## config.mk

```make
export PLATFORM = ihp-sg13g2
export DESIGN_NAME = l1an_rdo_seq
export DESIGN_NICKNAME = d
export VERILOG_FILES = /design/src/rtl/l1an_rdo_seq_pkg.sv /design/src/rtl/l1an_rdo_seq_credit_cnt.sv /design/src/rtl/l1an_rdo_seq.sv
export SDC_FILE = /design/constraint.sdc
export NUM_CORES = 1
export LEC_CHECK = 0
export ABC_AREA = 1
export BUFFER_PORTS_ARGS = -buffer_cell sg13g2_buf_2
export CORE_MARGIN = 20
export CORE_UTILIZATION = 36
export CTS_CLUSTER_SIZE = 5
export DETAILED_ROUTE_END_ITERATION = 6
export GPL_ROUTABILITY_DRIVEN = 0
export HOLD_SLACK_MARGIN = 0.15
export PLACE_DENSITY_LB_ADDON = 0.05
export REMOVE_ABC_BUFFERS = 1
export SYNTH_ARGS = -nofsm -noshare
export SYNTH_HDL_FRONTEND = slang
export SYNTH_HIERARCHICAL = 1
export SYNTH_SLANG_ARGS = --single-unit
```

## constraint.sdc

```tcl
create_clock -name clk_i -period 1.6 [get_ports clk_i]
set_input_delay 0.08 -clock clk_i [delete_from_list [all_inputs] [get_ports clk_i]]
set_output_delay 0.08 -clock clk_i [all_outputs]
set_load 0.02 [all_outputs]
```

## src/rtl/l1an_rdo_seq_pkg.sv

```systemverilog
// Shared types for the L1A-number readout sequencer: FSM state encoding and field widths.
package l1an_rdo_seq_pkg;

  localparam int L1AN_W = 6;
  localparam int DROP_W = 8;

  typedef enum logic [2:0] {
    ST_IDLE    = 3'd0,
    ST_WAIT    = 3'd1,
    ST_PRESENT = 3'd2,
    ST_POP     = 3'd3,
    ST_GAP     = 3'd4
  } state_t;

endpackage

```

## src/rtl/l1an_rdo_seq_credit_cnt.sv

```systemverilog
// Up/down event-ready credit counter; saturates at all-ones and flags a lost increment (sticky).
module l1an_credit_cnt #(
  parameter int TMR    = 0,
  parameter int CRED_W = 4
) (
  input  logic              clk_i,
  input  logic              rst_i,
  input  logic              inc_i,
  input  logic              dec_i,
  output logic [CRED_W-1:0] cnt_o,
  output logic              err_o
);

  localparam logic [CRED_W-1:0] CRED_MAX = '1;

  logic [CRED_W-1:0] cnt_q, cnt_d;
  logic              err_q, err_d;

  // Simultaneous inc/dec cancel; the error only fires when an increment is actually lost.
  always_comb begin
    cnt_d = cnt_q;
    err_d = err_q;
    if (inc_i && !dec_i) begin
      if (cnt_q == CRED_MAX) err_d = 1'b1;
      else                   cnt_d = cnt_q + CRED_W'(1);
    end else if (dec_i && !inc_i && cnt_q != '0) begin
      cnt_d = cnt_q - CRED_W'(1);
    end
  end

  generate
    if (TMR != 0) begin : g_tmr
      logic [CRED_W-1:0] r0_q, r1_q, r2_q;
      always_ff @(posedge clk_i) begin
        if (rst_i) begin
          r0_q <= '0;
          r1_q <= '0;
          r2_q <= '0;
        end else begin
          r0_q <= cnt_d;
          r1_q <= cnt_d;
          r2_q <= cnt_d;
        end
      end
      assign cnt_q = (r0_q & r1_q) | (r0_q & r2_q) | (r1_q & r2_q);
    end else begin : g_plain
      logic [CRED_W-1:0] r0_q;
      always_ff @(posedge clk_i) begin
        if (rst_i) r0_q <= '0;
        else       r0_q <= cnt_d;
      end
      assign cnt_q = r0_q;
    end
  endgenerate

  always_ff @(posedge clk_i) begin
    if (rst_i) err_q <= 1'b0;
    else       err_q <= err_d;
  end

  assign cnt_o = cnt_q;
  assign err_o = err_q;

endmodule

```

## src/rtl/l1an_rdo_seq.sv

```systemverilog
// L1A-number FIFO sequencer: pushes on matched L1A, presents the head once its event data is complete,
// holds it until the formatter acks, then pops. Header valid 1+SETTLE cycles after the head is eligible.
module l1an_rdo_seq
  import l1an_rdo_seq_pkg::*;
#(
  parameter int TMR    = 0,
  parameter int SETTLE = 2,
  parameter int CRED_W = 4
) (
  input  logic              clk_i,
  input  logic              rst_i,
  input  logic              l1a_match_i,
  input  logic              evt_rdy_i,
  input  logic              fifo_empty_i,
  input  logic              fifo_full_i,
  input  logic [L1AN_W-1:0] fifo_l1anum_i,
  input  logic              fifo_phase_i,
  output logic              fifo_push_o,
  output logic              fifo_pop_o,
  output logic              hdr_valid_o,
  output logic [L1AN_W-1:0] hdr_l1anum_o,
  output logic              hdr_phase_o,
  input  logic              hdr_ack_i,
  output logic              busy_o,
  output logic              ovfl_o,
  output logic [DROP_W-1:0] drop_cnt_o,
  output logic              cred_err_o
);

  localparam int SW = $clog2(SETTLE);
  localparam int TW = 3 + SW + DROP_W;

  state_t              state_q, state_d;
  logic [2:0]          state_raw;
  logic [SW-1:0]       settle_q, settle_d;
  logic [DROP_W-1:0]   drop_q, drop_d;
  logic [TW-1:0]       tmr_q, tmr_d;

  logic                hdr_valid_q, hdr_valid_d;
  logic [L1AN_W-1:0]   hdr_l1anum_q, hdr_l1anum_d;
  logic                hdr_phase_q, hdr_phase_d;
  logic                ovfl_q, ovfl_d;
  logic [CRED_W-1:0]   cred_cnt;

  // State, settle counter and drop counter share one protected register bank.
  assign tmr_d = {state_d, settle_d, drop_d};
  assign {state_raw, settle_q, drop_q} = tmr_q;
  assign state_q = state_t'(state_raw);

  generate
    if (TMR != 0) begin : g_tmr
      logic [TW-1:0] r0_q, r1_q, r2_q;
      always_ff @(posedge clk_i) begin
        if (rst_i) begin
          r0_q <= '0;
          r1_q <= '0;
          r2_q <= '0;
        end else begin
          r0_q <= tmr_d;
          r1_q <= tmr_d;
          r2_q <= tmr_d;
        end
      end
      assign tmr_q = (r0_q & r1_q) | (r0_q & r2_q) | (r1_q & r2_q);
    end else begin : g_plain
      logic [TW-1:0] r0_q;
      always_ff @(posedge clk_i) begin
        if (rst_i) r0_q <= '0;
        else       r0_q <= tmr_d;
      end
      assign tmr_q = r0_q;
    end
  endgenerate

  l1an_credit_cnt #(
    .TMR    (TMR),
    .CRED_W (CRED_W)
  ) u_cred (
    .clk_i (clk_i),
    .rst_i (rst_i),
    .inc_i (evt_rdy_i),
    .dec_i (fifo_pop_o),
    .cnt_o (cred_cnt),
    .err_o (cred_err_o)
  );

  always_comb begin
    state_d      = state_q;
    settle_d     = settle_q;
    drop_d       = drop_q;
    hdr_valid_d  = hdr_valid_q;
    hdr_l1anum_d = hdr_l1anum_q;
    hdr_phase_d  = hdr_phase_q;
    ovfl_d       = ovfl_q;

    if (l1a_match_i && fifo_full_i) begin
      ovfl_d = 1'b1;
      if (drop_q != '1) drop_d = drop_q + DROP_W'(1);
    end

    unique case (state_q)
      ST_IDLE: begin
        if (!fifo_empty_i && cred_cnt != '0) begin
          state_d  = ST_WAIT;
          settle_d = SW'(SETTLE - 1);
        end
      end
      // Settling covers RAM read latency and a same-address write/read collision.
      ST_WAIT: begin
        if (settle_q == '0) begin
          hdr_l1anum_d = fifo_l1anum_i;
          hdr_phase_d  = fifo_phase_i;
          hdr_valid_d  = 1'b1;
          state_d      = ST_PRESENT;
        end else begin
          settle_d = settle_q - SW'(1);
        end
      end
      ST_PRESENT: begin
        if (hdr_ack_i) begin
          hdr_valid_d = 1'b0;
          state_d     = ST_POP;
        end
      end
      ST_POP:  state_d = ST_GAP;
      ST_GAP:  state_d = ST_IDLE;
      default: state_d = ST_IDLE;
    endcase
  end

  always_ff @(posedge clk_i) begin
    if (rst_i) begin
      hdr_valid_q  <= 1'b0;
      hdr_l1anum_q <= '0;
      hdr_phase_q  <= 1'b0;
      ovfl_q       <= 1'b0;
    end else begin
      hdr_valid_q  <= hdr_valid_d;
      hdr_l1anum_q <= hdr_l1anum_d;
      hdr_phase_q  <= hdr_phase_d;
      ovfl_q       <= ovfl_d;
    end
  end

  assign fifo_push_o  = l1a_match_i & ~fifo_full_i & ~rst_i;
  assign fifo_pop_o   = (state_q == ST_POP);
  assign busy_o       = (state_q != ST_IDLE);
  assign hdr_valid_o  = hdr_valid_q;
  assign hdr_l1anum_o = hdr_l1anum_q;
  assign hdr_phase_o  = hdr_phase_q;
  assign ovfl_o       = ovfl_q;
  assign drop_cnt_o   = drop_q;

endmodule

```

== After elaboration in Yosys (flattened, before gate mapping) ==
Index checks and enable logic that the tools add are counted.

* Register bits after elaboration: 26
* Output and inout bits: 21
* Logic and storage cells: 61

* Add/subtract/negate cells: 4
* Equality and inequality tests: 9
* Muxes and demuxes: 13
* Bitwise logic cells: 5
* Reduce and logical (&&, ||, !) cells: 21

{| class="wikitable"
|+ Operator list
! operator !! count
|-
| $mux 4 || 3
|-
| $pmux 3 s4 || 1
|-
| $reduce_and 2->1 || 5
|-
| $mux 3 || 3
|-
| $add 8x1->8 const B || 1
|-
| $ne 2x2->1 const B || 4
|-
| $ne 8x8->1 const B || 1
|-
| $eq 3x2->1 const B || 2
|-
| $reduce_and 3->1 || 2
|-
| $reduce_bool 2->1 || 3
|-
| $logic_and 1x1->1 || 5
|-
| $add 4x1->4 const B || 1
|-
| $eq 4x4->1 const B || 1
|-
| $mux 1 || 4
|-
| $pmux 1 s2 || 2
|-
| $reduce_bool 4->1 || 1
|-
| $sub 4x1->4 const B || 1
|-
| $eq 3x1->1 const B || 1
|-
| $logic_not 1->1 || 3
|-
| $logic_not 3->1 || 1
|-
| $not 1->1 || 3
|-
| $reduce_bool 3->1 || 1
|-
| $and 1x1->1 || 2
|-
| $sub 1x1->1 const B || 1
|}

== Depth between registers and ports, before layout ==
Gate-level depths: netlist of run 1.

* Depth after elaboration: 5
* Mapped depth: 10
* Mapped depth without buffers: 10

== Modules after synthesis ==
The synthesis of run 1 kept the hierarchy.

{| class="wikitable"
|+ Modules (own cells, without submodules)
! module !! instances !! cells an instance !! area each (µm²) !! seq. area each (µm²)
|-
| l1an_rdo_seq || 1 || 131 || 1932.3 || 1028.8
|-
| l1an_credit_cnt || 1 || 52 || 676.8 || 244.9
|}

== Least setup slack after synthesis of run 1 ==
Ideal clock, no wire load.

* Kind: flip-flop to flip-flop
* Start: reg g_plain.r0_q[9]
* End: reg u_cred.g_plain.r0_q[3], in the netlist u_cred/cnt_o[3]
* Setup time: 123 ps
* Arrival time: 1082 ps
* Data required time: 1477 ps
* Slack: 395 ps
* Stages on the path, launching flop included: 10
* Clock period less this slack: 1205 ps
* Cells stage by stage: dfrbpq_1 -> inv_1 -> nor3_1 -> nor2_2 -> inv_2 -> nand2_1 -> nand2_2 -> nand3_1 -> nand2_2 -> a21oi_2

* Cells in the longest elaborated chain, start to end: 5
* Elaborated cells on any way between the ends: 9
* Those cells by class: eq/ne (2); mux (1); reduce/logical (6)

{| class="wikitable"
|+ RTL lines
! item !! line !! source
|-
| from (decl) || l1an_rdo_seq.sv:66 || <nowiki>logic [TW-1:0] r0_q;</nowiki>
|-
| from (signal assigned) || l1an_rdo_seq.sv:69 || <nowiki>else r0_q <= tmr_d;</nowiki>
|-
| $eq 3x2->1 * || l1an_rdo_seq.sv:146 || <nowiki>assign fifo_pop_o = (state_q == ST_POP);</nowiki>
|-
| net fifo_pop_o || l1an_rdo_seq.sv:19 || <nowiki>output logic fifo_pop_o,</nowiki>
|-
| $logic_not 1->1 or $logic_and 1x1->1 (tied branches) || l1an_rdo_seq_credit_cnt.sv:23, l1an_rdo_seq_credit_cnt.sv:26 ||
|-
| $logic_and 1x1->1, on equally long branches || l1an_rdo_seq_credit_cnt.sv:23, l1an_rdo_seq_credit_cnt.sv:26 ||
|-
| $ne 2x2->1 (no source line) or $reduce_bool 2->1 (tied branches) || - ||
|-
| $reduce_and 2->1 (no source line) || - ||
|-
| to (signal assigned) || l1an_rdo_seq_credit_cnt.sv:50 || <nowiki>else r0_q <= cnt_d;</nowiki>
|-
| to (decl) || l1an_rdo_seq_credit_cnt.sv:47 || <nowiki>logic [CRED_W-1:0] r0_q;</nowiki>
|}

The timed path passes the listed nets; every way through them passes the cells marked *.
A chain may end at the register's enable or synchronous reset.

== Worst setup path in the final report of run 1 ==
* Start: reg g_plain.r0_q[0]
* End: reg g_plain.r0_q[4]

* Cells in the longest elaborated chain, start to end: 2
* Elaborated cells on any way between the ends: 3
* Those cells by class: add/sub (1); eq/ne (1); reduce/logical (1)

{| class="wikitable"
|+ RTL lines
! item
|-
| parallel branches: the longest is 2 deep, another holds $add 8x1->8
|}

Parallel ways; which one is timed is not known.

==> run summary, run 1 <==
GLOBAL ROUTE
---------------------------------------------------------------------------------
Global-route wire length before repair ............................. 7632 microns
Total overflow reported by the global router .......................            0
Initial antenna violation count ....................................            0
Total track usage ..................................................       4.291%
Vias in the first global route .....................................         1337
Largest net degree at the start of global routing ..................            9

TIMING
---------------------------------------------------------------------------------
Clock skew after layout ............................................  0.002251 ns
Minimum clock period after layout ..................................     1.243 ns
Number of hold violations in the final report ......................            0
Number of failing setup endpoints in the final timing report .......            0
F_max ..............................................................    804.5 MHz
Worst hold-check slack .............................................    0.2163 ns
Pin slew with the least headroom to its limit ......................    0.2551 ns
Slew Limit Headroom ................................................       89.83%
Crit share post-route ..............................................       77.69%
Max-slew violation count ...........................................            0
Number of max-fanout violations in the final report ................            0
Accumulated negative setup slack ...................................         0 ns
RSZ-0062 raised after global routing ...............................        false

CLOCKING
---------------------------------------------------------------------------------
Register clock-pin slew on the reported worst setup and hold paths .      0.05 ns
Number of clock sinks ..............................................           26
Latest clock arrival within the worst-skew pair ....................      0.19 ns
CTS root buffer ....................................................        buf_4
Clock tree buffer depth ............................................            2
H-tree Lvls ........................................................            2
Resized Gates After CTS ............................................            0
CTS tree ...........................................................         done
Cts bufs inserted ..................................................            5

SYNTH
---------------------------------------------------------------------------------
Synth cell types ...................................................           24
Number of instances in the synthesized netlist .....................          183
Fraction of the yosys area taken by sequential cells ...............       48.82%
Most frequently used flop master after synthesis ...................     dfrbpq_1
Syn Std Cell Area .................................................. 0.002609 sq mm
Average size of a mapped cell ......................................  14.26 sq um
Total of warnings raised by yosys ..................................            4
Post-synthesis register bit count ..................................           26

DETAILED ROUTING
---------------------------------------------------------------------------------
Initial DRC Count ..................................................           47
Count of antenna-violating nets left after detailed routing ........            0
Total wirelength of the detailed-routed design ..................... 4578 microns
Routed WL per cell ................................................. 18.02 microns
Detailed Routing Iterations Pass 1 .................................            4
Post-DR vias/cell ..................................................        4.886
DR vias ............................................................         1241
# DRC ..............................................................            0

CRITICAL PATH
---------------------------------------------------------------------------------
Critical Path End .................................................. g_plain.r0_q[4]$_SDFFE_PP0P_
Top fanout value on the critical path ..............................            6
R2r startpoint ..................................................... g_plain.r0_q[0]$_SDFFE_PP0P_
Worst setup path start ............................................. g_plain.r0_q[0]$_SDFFE_PP0P_
Minimum setup slack among reg-to-reg paths .........................      0.36 ns
End of the worst register-to-register path ......................... g_plain.r0_q[4]$_SDFFE_PP0P_
Sort of element at the end of the critical path ....................         flop
Kind of start point of the critical path ...........................         flop
Arr. time, crit path ...............................................      1.32 ns
Kind of critical path ..............................................   reg -> reg
Number of cells traversed by the worst register-to-register path ...            6
Required time of the critical path .................................      1.68 ns

FLOORPLAN
---------------------------------------------------------------------------------
Core Area .......................................................... 0.006744 sq mm
Width of the chip .................................................. 125.1 microns
Number of tapcells .................................................            0
Starting utilization of the core area ..............................       38.69%
Boundary Pins ......................................................           35
Full die area ...................................................... 0.01566 sq mm
Std cell rows ......................................................           21
Die height ......................................................... 125.1 microns

PLACE
---------------------------------------------------------------------------------
Placed inst area ................................................... 0.003048 sq mm
Port Buffer Count ..................................................           34
Post-DP HPWL ....................................................... 3663 microns
DP Cell Count ......................................................          235

OUTCOME
---------------------------------------------------------------------------------
Result of the run .................................................. complete, no violations

CELLS AND AREA
---------------------------------------------------------------------------------
Filler cells .......................................................          414
P&R area growth vs syn .............................................       27.54%
Seq. cell area ..................................................... 0.001274 sq mm
Utilization after layout ...........................................       49.34%
Most common cell after layout, fill and taps aside .................        buf_2
Antenna diode count ................................................            0
Top library cells by usage in the layout, fill and taps aside ...... 34 x buf_2, 27 x inv_1, 26 x dfrbpq_1, 26 x tiehi, 23 x nand2_1
Final std cells w/o fill ...........................................          254
Post-Layout Inst Area .............................................. 0.003328 sq mm
Final nets .........................................................          268
Area of the multi-input gates ...................................... 0.001058 sq mm
Fraction of final layout cells with drive strength greater than 1 ..       23.62%

PWR
---------------------------------------------------------------------------------
Total power per unit cell area ..................................... 553.8 mW/mm^2
Cell leakage power .................................................     228.5 nW
Peak VDD IR ........................................................   0.003563 V

MIN PATH
---------------------------------------------------------------------------------
Worst hold path type ...............................................    in -> reg

JOB
---------------------------------------------------------------------------------
MaxCap Viol Count ..................................................            0

## cell type report
cell class / count / share of cell area, %
flip-flops and latches: 26 / 38.28
multi-input cells: 113 / 31.79
repair buffers: 51 / 16.25
tie cells: 26 / 5.671
inverters: 31 / 5.507
clock buffers: 5 / 2.181
clock inverters: 2 / 0.3272
## worst min path at each step
stage	startpoint	depth (start not counted)	end
after detailed placement	rst_i	2	g_plain.r0_q[5]$_SDFFE_PP0P_
after CTS	fifo_full_i	5	g_plain.r0_q[6]$_SDFFE_PP0P_
final	fifo_full_i	5	g_plain.r0_q[6]$_SDFFE_PP0P_
after global routing	fifo_full_i	5	g_plain.r0_q[6]$_SDFFE_PP0P_
after floorplan	rst_i	1	g_plain.r0_q[10]$_SDFFE_PP0P_
after global placement	rst_i	2	g_plain.r0_q[5]$_SDFFE_PP0P_
## flip-flops by register name, summed over array words and instances, names as in the netlist
signal        flops
g_plain.r0_q     12
hdr_l1anum_o      6
hdr_phase_o       1
hdr_valid_o       1
ovfl_o            1
u_cred/cnt_o      4
u_cred/err_o      1
## metrics by stage
step                power, mW  setup WS [ns]
CTS                     1.867         0.3435
finish                  1.843         0.3570
global placement        1.581         0.3931
global route            1.953         0.2406
detailed placement      1.587         0.3662
floorplan               1.428         0.3952
## cells in the mapped netlist (2+ instances only)
cell type | count | share of area (%)
dfrbpq_1 | 26 | 49
inv_1 | 25 | 5.2
nand2_1 | 23 | 6.4
a21oi_1 | 22 | 7.6
nor2_1 | 12 | 3.3
buf_1 | 11 | 3.1
o21ai_1 | 11 | 3.8
nand3_1 | 10 | 3.5
nand2_2 | 8 | 3.3
xnor2_1 | 6 | 3.3
inv_2 | 5 | 1.4
nor3_1 | 4 | 1.4
nor2_2 | 3 | 1.3
a21oi_2 | 2 | 1.1
nand2b_1 | 2 | 0.70
nand4_1 | 2 | 0.83
nor2b_1 | 2 | 0.70
nor3_2 | 2 | 1.3
tiehi | 2 | 0.56
## routing by layer
| layer | vias up | routed length, microns | share of wire, % | GRT usage (%) |
|---|---|---|---|---|
| Metal2 | 526 | 2537 | 55 | 10.83 |
| Metal4 | 0 | 11 | 0.24 | 0 |
| Metal5 | - | 0 | 0 | 0 |
| Metal3 | 2 | 2029 | 44 | 6.827 |
| Metal1 | 713 | - | - | - |
## cell families (layout without fill, tap and decap cells)
family / Yosys count / in the layout / share of synthesized area (%)
buffers and inverters: 42 / 89 / 10.08
AO/OA/AOI/OAI: 36 / 36 / 13.14
other: 2 / 26 / 0.5563
XOR/XNOR: 7 / 7 / 3.894
AND/OR/NAND/NOR: 70 / 70 / 23.50
flip-flops: 26 / 26 / 48.82
## critical path, stage by stage (launching register included)
cell	delay, ns
dfrbpq_1	0.24
nand3_1	0.19
nor3_2	0.16
nand4_1	0.25
buf_1	0.16
nand3_1	0.05
a21oi_1	0.06
## repair_timing
item | in CTS | in global routing
endpoints found under the setup margin | 0 | 0
hold buffers | 12 | 0
setup buffers | 0 | 0
endpoints found under the hold margin | 14 | 0
## power by group
| part | switching [mW] | total (mW) | internal [mW] |
|---|---|---|---|
| registers | 0.0509 | 1.11 | 1.05 |
| logic | 0.289 | 0.481 | 0.192 |
| clock network | 0.137 | 0.257 | 0.119 |
| total | 0.477 | 1.84 | 1.37 |
Power figures use the tool's default switching activity.
==> run 2: changes to the inputs <==
==> constraint.sdc (replaced) <==
create_clock -name clk_i -period 1.15 [get_ports clk_i]
set_input_delay 0.0575 -clock clk_i [delete_from_list [all_inputs] [get_ports clk_i]]
set_output_delay 0.0575 -clock clk_i [all_outputs]
set_load 0.02 [all_outputs]
==> run 2 against run 1 <==
  * Cell count increased by 3.1%
  * Hold slack got worse by 0.029 ns
  * Largest power group unchanged
  * Via count increased by 2.5%
  * Sequential power increased by 39%
  * Critical path depth increased by 2
  * Sequential cell count unchanged
  * First-iteration DRC count increased by 6.4%
  * Non-clock buffer count increased by 8
  * Largest cell class unchanged
  * Die area unchanged
  * Utilization increased by 1.1 points
  * Sequential share of layout area decreased by 0.82 points
==> run summary, run 2 (synthesis gave the netlist of run 1 again) <==
OUTCOME
---------------------------------------------------------------------------------
Result of the run .................................................. complete, no violations

TIMING
---------------------------------------------------------------------------------
Clock skew after layout ............................................  0.004886 ns
Number of max-fanout violations in the final report ................            0
Minimum clock period after layout ..................................     1.012 ns
Slew Limit Headroom ................................................       93.27%
Crit share post-route ..............................................       88.03%
Accumulated negative setup slack ...................................         0 ns
Max-slew violation count ...........................................            0
Number of failing setup endpoints in the final timing report .......            0
Number of hold violations in the final report ......................            0
F_max ..............................................................    987.8 MHz
Pin slew with the least headroom to its limit ......................    0.1689 ns

PWR
---------------------------------------------------------------------------------
Total Power Consumption ............................................     2.614 mW
Total power per unit cell area ..................................... 768.7 mW/mm^2
Cell leakage power .................................................     223.0 nW
Peak VDD IR ........................................................   0.004981 V

CLOCKING
---------------------------------------------------------------------------------
Clock tree buffer depth ............................................            2
CTS tree ...........................................................         done
Number of clock sinks ..............................................           26
CTS root buffer ....................................................        buf_4
Latest clock arrival within the worst-skew pair ....................      0.20 ns
Cts bufs inserted ..................................................            5
H-tree Lvls ........................................................            2
Register clock-pin slew on the reported worst setup and hold paths .      0.05 ns

GLOBAL ROUTE
---------------------------------------------------------------------------------
Vias in the first global route .....................................         1446
Global-route wire length before repair ............................. 7804 microns
Largest net degree at the start of global routing ..................            9
Total overflow reported by the global router .......................            0
Initial antenna violation count ....................................            0
Total track usage ..................................................       4.356%

CELLS AND AREA
---------------------------------------------------------------------------------
P&R area growth vs syn .............................................       30.32%
Top reg by flops ................................................... g_plain.r0_q
Top library cells by usage in the layout, fill and taps aside ...... 36 x buf_2, 27 x inv_1, 26 x dfrbpq_1, 26 x tiehi, 23 x nand2_1
Largest register FFs ...............................................           12
Most common cell after layout, fill and taps aside .................        buf_2
Fraction of final layout cells with drive strength greater than 1 ..       24.43%
Antenna diode count ................................................            0
Final nets .........................................................          276

CRITICAL PATH
---------------------------------------------------------------------------------
Kind of critical path ..............................................   reg -> reg
CP most frequent cell ..............................................       nor2_1
Top fanout value on the critical path ..............................            7
Delay-heaviest family, CP .......................................... simple AND/OR/NAND/NOR gates
Sort of element at the end of the critical path ....................         flop
Combined buffer and inverter count along the critical path .........            2
Crit path largest cell delay .......................................      0.20 ns
Sequence of cells on the critical path ............................. nand3_1 > nor3_2 > nand4_1 > buf_2 > nand2_2 > inv_2 > nor2_1 > nor2_1
Kind of start point of the critical path ...........................         flop
Minimum setup slack among reg-to-reg paths .........................      0.14 ns
Slowest-stage cell, CP .............................................     dfrbpq_1
Required time of the critical path .................................      1.23 ns
Number of cells traversed by the worst register-to-register path ...            8
R2r startpoint ..................................................... g_plain.r0_q[1]$_SDFFE_PP0P_
Arr. time, crit path ...............................................      1.10 ns
End of the worst register-to-register path ......................... g_plain.r0_q[1]$_SDFFE_PP0P_

FLOORPLAN
---------------------------------------------------------------------------------
Number of tapcells .................................................            0
Full die area ...................................................... 0.01566 sq mm
Die height ......................................................... 125.1 microns
Width of the chip .................................................. 125.1 microns
Boundary Pins ......................................................           35
Std cell rows ......................................................           21
Core Area .......................................................... 0.006744 sq mm
Starting utilization of the core area ..............................       38.69%

DETAILED ROUTING
---------------------------------------------------------------------------------
Detailed Routing Iterations Pass 1 .................................            3
Metal4 Wirelength ..................................................   15 microns
# DRC ..............................................................            0
Routed wire length on Metal3 ....................................... 2172 microns
Routed length on Metal2 ............................................ 2544 microns
Initial DRC Count ..................................................           50
Routed WL per cell ................................................. 18.06 microns
DR vias ............................................................         1272
Total wirelength of the detailed-routed design ..................... 4733 microns
Count of antenna-violating nets left after detailed routing ........            0
Post-DR vias/cell ..................................................        4.855

PLACE
---------------------------------------------------------------------------------
Port Buffer Count ..................................................           34
Post-DP HPWL ....................................................... 3723 microns

JOB
---------------------------------------------------------------------------------
MaxCap Viol Count ..................................................            0

MIN PATH
---------------------------------------------------------------------------------
Endpoint of the worst hold path .................................... g_plain.r0_q[6]$_SDFFE_PP0P_
Worst hold start ...................................................  fifo_full_i
Instance count along the most critical hold path ...................            5
Worst hold path type ...............................................    in -> reg

## run 2: changes by cell type in the layout (fill, tap and decap cells not counted)
cell,change
nor3_1,-1
buf_2,+2
nor2_2,+1
nor3_2,+1
buf_1,+6
nor2_1,-1
## run 2: power by group
part	switching, mW	internal, mW
Combinational	0.423	0.282
Clock	0.200	0.166
Sequential	0.0755	1.47
## run 2: timing repair
action                     4_1_cts  5_1_grt
hold endpoints to repair        15        0
hold buffers                    12        0
setup buffers                    0        0
setup endpoints to repair        0       15
resized for setup                0        3
## run 2: worst min-delay path: stages
cell and delay [ns]:
buf_2 0.06, nand2_1 0.07, nor2_1 0.05, o21ai_1 0.08, a21oi_1 0.03
## run 2: worst max path at each step
stage	from	to	slack, ns	depth (start not counted)
global route	g_plain.r0_q[11]$_SDFFE_PP0P_	hdr_l1anum_o[3]$_SDFFE_PP0P_	-0.00009	7
detailed placement	g_plain.r0_q[9]$_SDFFE_PP0P_	u_cred/cnt_o[2]$_SDFFE_PP0P_	0.09	8
CTS	g_plain.r0_q[9]$_SDFFE_PP0P_	u_cred/cnt_o[2]$_SDFFE_PP0P_	0.06	8
finish	g_plain.r0_q[1]$_SDFFE_PP0P_	g_plain.r0_q[1]$_SDFFE_PP0P_	0.14	8
global placement	g_plain.r0_q[9]$_SDFFE_PP0P_	u_cred/cnt_o[2]$_SDFFE_PP0P_	0.10	8
floorplan	g_plain.r0_q[9]$_SDFFE_PP0P_	u_cred/cnt_o[3]$_SDFFE_PP0P_	-0.05	9
## run 2: cell type report
type | count | area (sq um)
Clock buffer | 5 | 72.58
Clock inverter | 2 | 10.89
Fill cell | 415 | 3344
Inverter | 31 | 183.3
Multi-Input combinational cell | 113 | 1069
Sequential cell | 26 | 1274
Tie cell | 26 | 188.7
Timing Repair Buffer | 59 | 602.4
## run 2: per-stage QoR
stage	std cells	area (sq um)	worst slack, ns	util, %	hold slack (ns)
after floorplan	196	2703	-0.05479	-	0.1102
after global placement	243	3108	0.1048	46.09	0.2574
after detailed placement	243	3108	0.08520	46.09	0.2606
after CTS	262	3387	0.06260	50.23	0.1773
after global routing	262	3400	-0.00008582	50.42	0.2230
final	262	3400	0.1376	50.42	0.1870
## run 2: layer usage
layer,share of wire [%],track usage [%],vias to the layer above
Metal1,-,-,723
Metal2,54,10.44,543
Metal3,46,7.349,6
Metal4,0.32,0,0
Metal5,0,0,-
==> run 3: changes to the inputs <==
==> constraint.sdc (replaced) <==
create_clock -name clk_i -period 1.15 [get_ports clk_i]
set_input_delay 0.0575 -clock clk_i [delete_from_list [all_inputs] [get_ports clk_i]]
set_output_delay 0.0575 -clock clk_i [all_outputs]
set_load 0.005 [all_outputs]
==> run 3 against run 2 <==
  * Clock skew increased by 0.0017 ns
  * Non-clock buffer count shrank 1
  * Clock-buffer cell count unchanged
  * Routed wire length up 1.3%
  * Sequential cell count unchanged
  * Largest cell class unchanged
  * Clock power hardly changed
  * Highest routed layer unchanged
  * Hold slack worse by 0.0088 ns
==> run summary, run 3 (synthesis gave the netlist of run 1 again) <==
OUTCOME
---------------------------------------------------------------------------------
Result of the run .................................................. complete, no violations

JOB
---------------------------------------------------------------------------------
MaxCap Viol Count ..................................................            0

TIMING
---------------------------------------------------------------------------------
Pin slew with the least headroom to its limit ......................    0.1832 ns
F_max ..............................................................    970.9 MHz
Slew Limit Headroom ................................................       92.70%
Minimum clock period after layout ..................................     1.030 ns
Max-slew violation count ...........................................            0
RSZ-0062 raised after global routing ...............................         true
Accumulated negative setup slack ...................................         0 ns
Crit share post-route ..............................................       89.56%
Number of max-fanout violations in the final report ................            0
Clock skew after layout ............................................  0.006591 ns
Number of hold violations in the final report ......................            0
Number of failing setup endpoints in the final timing report .......            0

PWR
---------------------------------------------------------------------------------
Total Power Consumption ............................................     2.533 mW
Cell leakage power .................................................     220.0 nW
Total power per unit cell area ..................................... 746.8 mW/mm^2
Peak VDD IR ........................................................   0.003732 V

CLOCKING
---------------------------------------------------------------------------------
Number of clock sinks ..............................................           26
Latest clock arrival within the worst-skew pair ....................      0.19 ns
Cts bufs inserted ..................................................            5
CTS root buffer ....................................................        buf_4
Clock tree buffer depth ............................................            2
H-tree Lvls ........................................................            2
Register clock-pin slew on the reported worst setup and hold paths .      0.05 ns
CTS tree ...........................................................         done
Postcts setup bufs .................................................            0

CELLS AND AREA
---------------------------------------------------------------------------------
Top reg by flops ................................................... g_plain.r0_q
Top library cells by usage in the layout, fill and taps aside ...... 35 x buf_2, 27 x inv_1, 26 x dfrbpq_1, 26 x tiehi, 23 x nand2_1
Final std cells w/o fill ...........................................          261
Largest register FFs ...............................................           12
Antenna diode count ................................................            0
Fraction of final layout cells with drive strength greater than 1 ..       24.14%
Utilization after layout ...........................................       50.28%
Most common cell after layout, fill and taps aside .................        buf_2
Final nets .........................................................          275
P&R area growth vs syn .............................................       29.97%

CRITICAL PATH
---------------------------------------------------------------------------------
Slowest-stage cell, CP ............................................. dlygate4sd3_1
Delay-heaviest family, CP .......................................... buffers and inverters
Combined buffer and inverter count along the critical path .........            4
Kind of critical path ..............................................    in -> out
CP most frequent cell ..............................................        buf_2
Sequence of cells on the critical path ............................. dlygate4sd3_1 > buf_2 > buf_1 > nor3_1 > buf_2
Sort of element at the end of the critical path .................... primary output
Kind of start point of the critical path ...........................    input pin
Top fanout value on the critical path ..............................            8
Required time of the critical path .................................      1.09 ns
Crit path largest cell delay .......................................      0.36 ns
Arr. time, crit path ...............................................      0.97 ns

PLACE
---------------------------------------------------------------------------------
DP Cell Count ......................................................          242
Port Buffer Count ..................................................           34
Post-DP HPWL ....................................................... 3770 microns

FLOORPLAN
---------------------------------------------------------------------------------
Starting utilization of the core area ..............................       38.69%
Full die area ...................................................... 0.01566 sq mm
Die height ......................................................... 125.1 microns
Number of tapcells .................................................            0
Boundary Pins ......................................................           35
Std cell rows ......................................................           21
Core Area .......................................................... 0.006744 sq mm
Width of the chip .................................................. 125.1 microns

DETAILED ROUTING
---------------------------------------------------------------------------------
Count of antenna-violating nets left after detailed routing ........            0
Routed WL per cell ................................................. 18.36 microns
DR vias ............................................................         1280
Post-DR vias/cell ..................................................        4.904
Initial DRC Count ..................................................           33
Detailed Routing Iterations Pass 1 .................................            4
# DRC ..............................................................            0
Total wirelength of the detailed-routed design ..................... 4793 microns

GLOBAL ROUTE
---------------------------------------------------------------------------------
Largest net degree at the start of global routing ..................            9
Initial antenna violation count ....................................            0
Global-route wire length before repair ............................. 7812 microns
Vias in the first global route .....................................         1375
Total track usage ..................................................       4.362%
Total overflow reported by the global router .......................            0

MIN PATH
---------------------------------------------------------------------------------
Worst hold path type ...............................................    in -> reg

[run 3: changes by cell type in the layout (fill, tap and decap cells not counted)]
cell	change
buf_2	-1
[run 3: final cells by class]
type	count	area [sq um]
repair buffers	58	593.3
tie cells	26	188.7
clock inverters	2	10.89
fillers	429	3353
flip-flops and latches	26	1274
multi-input cells	113	1069
inverters	31	183.3
clock buffers	5	72.58
[run 3: where the power goes]
| group | switching (mW) | internal [mW] |
|---|---|---|
| clock network | 0.198 | 0.166 |
| registers | 0.0723 | 1.47 |
| logic | 0.351 | 0.279 |
| total | 0.621 | 1.91 |
[run 3: stage by stage]
stage	hold WS, ns	setup slack (ns)	cell area [sq um]
6_report	0.1782	0.1201	3391
5_1_grt	0.2030	0.003197	3391
4_1_cts	0.1781	0.06567	3378
3_5_place_dp	0.2663	0.08228	3099
3_3_place_gp	0.2594	0.1101	3099
2_1_floorplan	0.1102	0.02936	2703
[run 3: worst reg2reg max path: cells and delay by family, from the launching register on]
family	cells	stage delay (ns)
and+or+nand+nor	5	0.46
DFF	1	0.21
xor gates and xnor gates	1	0.10
buffers and inverters	2	0.12
[run 3: path summary, 6_finish.rpt]
kind | depth (start not counted) | end | slack, ns | start
max | 5 | fifo_push_o | 0.12 | rst_i
min | 5 | g_plain.r0_q[6]$_SDFFE_PP0P_ | 0.18 | fifo_full_i
max reg2reg | 8 | u_cred/cnt_o[1]$_SDFFE_PP0P_ | 0.13 | g_plain.r0_q[9]$_SDFFE_PP0P_
min reg2reg | 2 | hdr_l1anum_o[4]$_SDFFE_PP0P_ | 0.29 | hdr_l1anum_o[4]$_SDFFE_PP0P_
[run 3: routing by layer]
layer   up-vias  track usage [%]  routed length (microns)
Metal2      546            10.59                     2583
Metal3       12            7.258                     2165
Metal4        0                0                       44
Metal1      722                -                        -
Metal5        -                0                        0
[run 3: what timing repair did]
item | 4_1_cts | 5_1_grt
endpoints found under the setup margin | 0 | 12
hold endpoints to repair | 15 | 0
gates resized for setup | 0 | 3
hold buffers | 12 | 0
